===== src/rtl/freq_div_pkg.sv =====
// Shared constants and helpers for the multi-channel frequency divider.
//   MIN_DIV      - smallest effective divisor (fastest output is clk/2)
//   MODE_SQUARE  - channel mode value for a square-wave output
//   MODE_PULSE   - channel mode value for a one-cycle-per-period pulse
//   DIV_W_DEF    - default divisor/counter width
//   clamp_div()  - returns max(d, MIN_DIV); operates on 32 bits, so DIV_W <= 32
package freq_div_pkg;

    localparam int unsigned DIV_W_DEF   = 25;
    localparam int unsigned MIN_DIV     = 2;
    localparam logic        MODE_SQUARE = 1'b0;
    localparam logic        MODE_PULSE  = 1'b1;

    function automatic logic [31:0] clamp_div(input logic [31:0] d);
        return (d < MIN_DIV) ? MIN_DIV : d;
    endfunction

endpackage


===== src/rtl/freq_div_channel.sv =====
// One divider channel: divisor register, period counter and registered outputs.
// Ports:
//   i_clk, i_rst  - system clock, synchronous active-high reset
//   i_en          - count enable (tick forced low while disabled)
//   i_mode        - MODE_SQUARE or MODE_PULSE
//   i_load        - single-cycle strobe capturing i_div_val, restarts the period
//   i_div_val     - divisor, sampled only on i_load
//   o_clk_out     - divided waveform (a data signal, not a clock)
//   o_tick        - one-cycle pulse in the last cycle of each period
module freq_div_channel
    import freq_div_pkg::*;
#(
    parameter int unsigned DIV_W       = DIV_W_DEF,
    parameter int unsigned DEFAULT_DIV = 27_000
) (
    input  logic             i_clk,
    input  logic             i_rst,
    input  logic             i_en,
    input  logic             i_mode,
    input  logic             i_load,
    input  logic [DIV_W-1:0] i_div_val,
    output logic             o_clk_out,
    output logic             o_tick
);

    logic [DIV_W-1:0] r_cnt;
    logic [DIV_W-1:0] r_div;
    logic             r_clk_out;
    logic             r_tick;

    logic [DIV_W-1:0] w_d;
    logic [DIV_W-1:0] w_d_last;
    logic [DIV_W-1:0] w_half;
    logic [DIV_W-1:0] w_cnt_nxt;
    logic             w_wrap;
    logic             w_nxt_last;

    assign w_d        = DIV_W'(clamp_div(32'(r_div)));
    assign w_d_last   = w_d - DIV_W'(1);
    assign w_half     = w_d >> 1;
    // >= rather than == so an out-of-range count can never run away
    assign w_wrap     = (r_cnt >= w_d_last);
    assign w_cnt_nxt  = w_wrap ? '0 : r_cnt + DIV_W'(1);
    assign w_nxt_last = (w_cnt_nxt == w_d_last);

    // Outputs decode the next count so they line up with r_cnt with no lag
    always_ff @(posedge i_clk) begin
        if (i_rst) begin
            r_cnt     <= '0;
            r_div     <= DIV_W'(DEFAULT_DIV);
            r_clk_out <= 1'b0;
            r_tick    <= 1'b0;
        end else if (i_load) begin
            r_div     <= i_div_val;
            r_cnt     <= '0;
            r_clk_out <= 1'b0;
            r_tick    <= 1'b0;
        end else if (i_en) begin
            r_cnt     <= w_cnt_nxt;
            r_tick    <= w_nxt_last;
            r_clk_out <= (i_mode == MODE_PULSE) ? w_nxt_last : (w_cnt_nxt >= w_half);
        end else begin
            r_tick    <= 1'b0;
        end
    end

    assign o_clk_out = r_clk_out;
    assign o_tick    = r_tick;

endmodule


===== src/rtl/module_freq_div_multi.sv =====
// Multi-channel programmable clock-enable divider. Each channel is independent;
// this level only slices the buses onto freq_div_channel instances.
// Ports:
//   clk, rst   - system clock, synchronous active-high reset
//   en         - per-channel count enable
//   mode       - per-channel mode (0 square, 1 pulse)
//   load       - per-channel divisor load strobe
//   div_val    - channel i divisor at [i*DIV_W +: DIV_W]
//   clk_out    - per-channel divided waveform (registered)
//   tick       - per-channel end-of-period pulse (registered)
module module_freq_div_multi
    import freq_div_pkg::*;
#(
    parameter int unsigned CLK_FREQ_HZ = 27_000_000,
    parameter int unsigned N_CH        = 2,
    parameter int unsigned DIV_W       = DIV_W_DEF,
    parameter int unsigned DEFAULT_DIV = CLK_FREQ_HZ / 1000
) (
    input  logic                  clk,
    input  logic                  rst,
    input  logic [N_CH-1:0]       en,
    input  logic [N_CH-1:0]       mode,
    input  logic [N_CH-1:0]       load,
    input  logic [N_CH*DIV_W-1:0] div_val,
    output logic [N_CH-1:0]       clk_out,
    output logic [N_CH-1:0]       tick
);

    for (genvar g = 0; g < N_CH; g++) begin : g_ch
        freq_div_channel #(
            .DIV_W      (DIV_W),
            .DEFAULT_DIV(DEFAULT_DIV)
        ) u_ch (
            .i_clk    (clk),
            .i_rst    (rst),
            .i_en     (en[g]),
            .i_mode   (mode[g]),
            .i_load   (load[g]),
            .i_div_val(div_val[g*DIV_W +: DIV_W]),
            .o_clk_out(clk_out[g]),
            .o_tick   (tick[g])
        );
    end

endmodule


===== config.mk =====
export PLATFORM = ihp-sg13g2
export DESIGN_NAME = module_freq_div_multi
export DESIGN_NICKNAME = d
export VERILOG_FILES = /design/src/rtl/freq_div_pkg.sv /design/src/rtl/freq_div_channel.sv /design/src/rtl/module_freq_div_multi.sv
export SDC_FILE = /design/constraint.sdc
export NUM_CORES = 1
export LEC_CHECK = 0
export ABC_AREA = 1
export BUFFER_PORTS_ARGS = -buffer_cell sg13g2_buf_2
export CORE_MARGIN = 20
export CORE_UTILIZATION = 47
export CTS_CLUSTER_DIAMETER = 30
export DETAILED_ROUTE_END_ITERATION = 6
export PLACE_DENSITY = 0.76
export SETUP_SLACK_MARGIN = 0.2
export SLEW_MARGIN = 20
export SYNTH_ARGS = -nofsm -noshare
export SYNTH_HDL_FRONTEND = slang
export SYNTH_SLANG_ARGS = --single-unit

===== constraint.sdc =====
create_clock -name clk -period 4.9 [get_ports clk]
set_input_delay 0.245 -clock clk [delete_from_list [all_inputs] [get_ports clk]]
set_output_delay 0.245 -clock clk [all_outputs]
set_load 0.01 [all_outputs]

==> flow_summary_export.csv <==
group,metric,value,unit
status,outcome,"finished with violations",
status,failed_checks,"fanout limit",
power,peakVddDrop,12080,uV
setup_path,crit_required,5.09,ns
logic_synthesis,synth-simple-area-share,34.18,%
grt,grt_pass1_wl,56740,um
power,p_int,1.787,mW
place,gp_congestion,0.5338,
route,post_drt_wl_per_cell,23.08,um
setup_path,critPathBufInv,4,
logic_synthesis,synth_commonest_cells,"nand2_1 (228), inv_1 (172), o21ai_1 (136)",
power,switching_share,21.97,%
sta,rsz0062_at_grt,"no",
grt,grt_antenna_before_repair,0,
logic_synthesis,seq_area_frac_synth,31.37,%
route,wirelength,35590,um
layout,finalNonFillerCells,1542,
place,dp_cells,1517,
place,hpwl,29660,um
logic_synthesis,yosys-top-cells-area,"dfrbpq_1 (31%), nand2_1 (10%), o21ai_1 (7.6%)",
grt,grt_pass1_vias,9138,
clock_network,clk-insertion-delay-late,0.31,ns
layout,area_growth_syn_to_layout,10.89,%
clock_network,cts-resized-gates,0,
layout,fin_nets,1594,
grt,grt_overflow_total,0,
power,powerDensity,127.2,nW/um2
route,first_iter_violations,508,
clock_network,cts_tree,"done",
clock_network,cts_sinks,104,
logic_synthesis,ys_types,35,
floorplanning,core_area,33620,um2
logic_synthesis,ys_dominant_reg_cell,"dfrbpq_1",
power,switchingPower,503.4,uW
floorplanning,dieArea,51030,um2
clock_network,ctsHoldBuffers,0,
sta,worst_pin_slew,0.5783,ns
clock_network,post-cts-setup-buffers,0,
logic_synthesis,synth_comb_area_leader,"simple AND/OR/NAND/NOR gates",
sta,setup_viol,0,
setup_path,slowest_stage,"nor3_2",
grt,grt_use_total,9.402,%
power,clkPwrFrac,33.1,%
setup_path,critPathMaxFanout,8,
setup_path,worstSetupPathType,"reg2reg",
floorplanning,start_util,48.32,%
layout,layout-drive-gt1-share,13.94,%
route,ant_nets,0,
floorplanning,die_w,225.9,um
setup_path,cp-start-kind,"register",
logic_synthesis,yosysTopAreaCellShare,31.37,%
clock_network,numCtsBuffers,17,
power,pwr-share-seq,53.1,%
run,drv_cap,0,
logic_synthesis,synth_mux_area_share,0,%
floorplanning,nWellTaps,0,
layout,diodes,0,
grt,grt_max_degree,17,
floorplanning,ios,62,
clock_network,htreeDepth,4,
route,wl_metal3,16090,um
setup_path,end_kind,"register",
setup_path,crit_family,"simple AND/OR/NAND/NOR gates",
sta,relSlewSlack,76.94,%
setup_path,cp_slowest_stage_delay,0.28,ns
route,wl_metal4,2155,um
logic_synthesis,synth_most_common_cell,"nand2_1",
worst_hold_path,min_path_type,"in2reg",
logic_synthesis,avgSynthCellArea,11.93,um2
route,dr.pass1.iters,4,
sta,tns,0,ns
logic_synthesis,netlist_instances,1362,
clock_network,clk_pin_slew,0.03,ns
place,io_buffers,61,
setup_path,arrival,4.17,ns
clock_network,cts_root_buf,"buf_8",
sta,drv_fanout,1,
logic_synthesis,synth_largest_area_cell,"dfrbpq_1",
route,drcViolationCount,0,
floorplanning,rows,48,
setup_path,worst_path_most_repeated_cell,"nand2_2",
floorplanning,die_h,225.9,um
sta,fin_crit_sh,81.19,%
power,p_comb_share,13.8,%
route,via_per_inst,6.018,
logic_synthesis,synth_compound_area_share,17.68,%
sta,hold_violations,0,
route,drt-metal2-wl,17280,um
logic_synthesis,yosysWarnings,1,
power,power_leakage,1041,nW
logic_synthesis,syn_area,16240,um2
sta,finClkSkew,0.01282,ns
route,dr.max_layer_used,"Metal5",
sta,min_period,3.979,ns
clock_network,cts_buffer_depth,2,
logic_synthesis,synth-xor-area-share,5.630,%
sta,clock.fmax,251.4,MHz
sta,maxSlewViolCount,0,
route,vias,9280,
logic_synthesis,ys_ff_latch,104,
-- layer usage --
metal / vias up / GRT usage [%]
Metal2: 4186 / 22.72
Metal3: 334 / 15.29
Metal5: - / 0.04745
Metal1: 4753 / -
Metal4: 7 / 0.3779
-- final cells by class --
| cell class | count | area (um2) |
|---|---|---|
| clock buffers | 17 | 749.3 |
| clock inverters | 8 | 43.55 |
| fillers | 2017 | 15610 |
| inverters | 198 | 1129 |
| multi-input cells | 1002 | 9339 |
| flip-flops and latches | 104 | 5095 |
| tie cells | 104 | 754.8 |
| repair buffers | 109 | 901.8 |
-- kinds of logic after synthesis --
| kind of cell | count (synthesis) |
|---|---|
| compound gates | 304 |
| xor+xnor | 63 |
| buf+inv | 255 |
| flops | 104 |
| other cells | 1 |
| simple gates | 635 |
-- final timing paths --
| kind | slack, ns | end | startpoint | cells past startpoint |
|---|---|---|---|---|
| worst min register to register | 0.33 | g_ch[1].u_ch.o_clk_out | g_ch[1].u_ch.o_clk_out | 2 |
| worst max register to register | 0.92 | g_ch[0].u_ch.o_clk_out | g_ch[0].u_ch.r_div[15] | 32 |
| worst max-delay path | 0.92 | g_ch[0].u_ch.o_clk_out | g_ch[0].u_ch.r_div[15] | 32 |
| worst min-delay path | 0.12 | g_ch[1].u_ch.r_div[24] | div_val[49] | 3 |
-- tightest hold or removal path, stage by stage --
cell and delay (ns):
buf_2 0.06, inv_1 0.03, a21oi_1 0.05
-- sequential cells by signal, summed over array words and instances, names as in the netlist --
name	cells
g_ch.u_ch.o_clk_out	2
g_ch.u_ch.o_tick	2
g_ch.u_ch.r_cnt	50
g_ch.u_ch.r_div	50
-- placed cells by master, fill, tap and decap left out, types with 18 or more instances in the layout --
cell type | netlist | final
o21ai_1 | 136 | 136
a22oi_1 | 25 | 25
nand2_1 | 228 | 228
xor2_1 | 20 | 20
nand2_2 | 43 | 43
nor2_1 | 123 | 123
nand3_1 | 69 | 69
tiehi | 1 | 104
inv_2 | 25 | 25
nor3_1 | 32 | 32
xnor2_1 | 43 | 43
a21oi_1 | 129 | 129
nor2b_1 | 18 | 18
nor2_2 | 34 | 34
buf_1 | 36 | 48
nand4_1 | 18 | 18
inv_1 | 172 | 180
buf_2 | 2 | 61
dfrbpq_1 | 104 | 104
-- metrics by stage --
stage | worst slack (ns) | hold slack, ns | area (um2) | util [%] | total power [mW]
global placement | 1.044 | 0.3142 | 17220 | 51.22 | 1.528
floorplan | 2.029 | 0.2849 | 16990 | - | 1.456
global route | 0.5639 | 0.09483 | 18010 | 53.58 | 2.375
detailed placement | 0.9982 | 0.3164 | 17220 | 51.22 | 1.534
finish | 0.9215 | 0.1212 | 18010 | 53.58 | 2.291
CTS | 0.9646 | 0.09428 | 18010 | 53.58 | 2.297
-- power groups by stage --
stage | clock (mW) | sequential [mW] | combinational [mW]
6_report | 0.759 | 1.22 | 0.316
5_1_grt | 0.803 | 1.22 | 0.353
3_5_place_dp | 0 | 1.23 | 0.309
2_1_floorplan | 0 | 1.21 | 0.242
4_1_cts | 0.771 | 1.22 | 0.311
3_3_place_gp | 0 | 1.22 | 0.304
(Power assumes the default switching activity.)
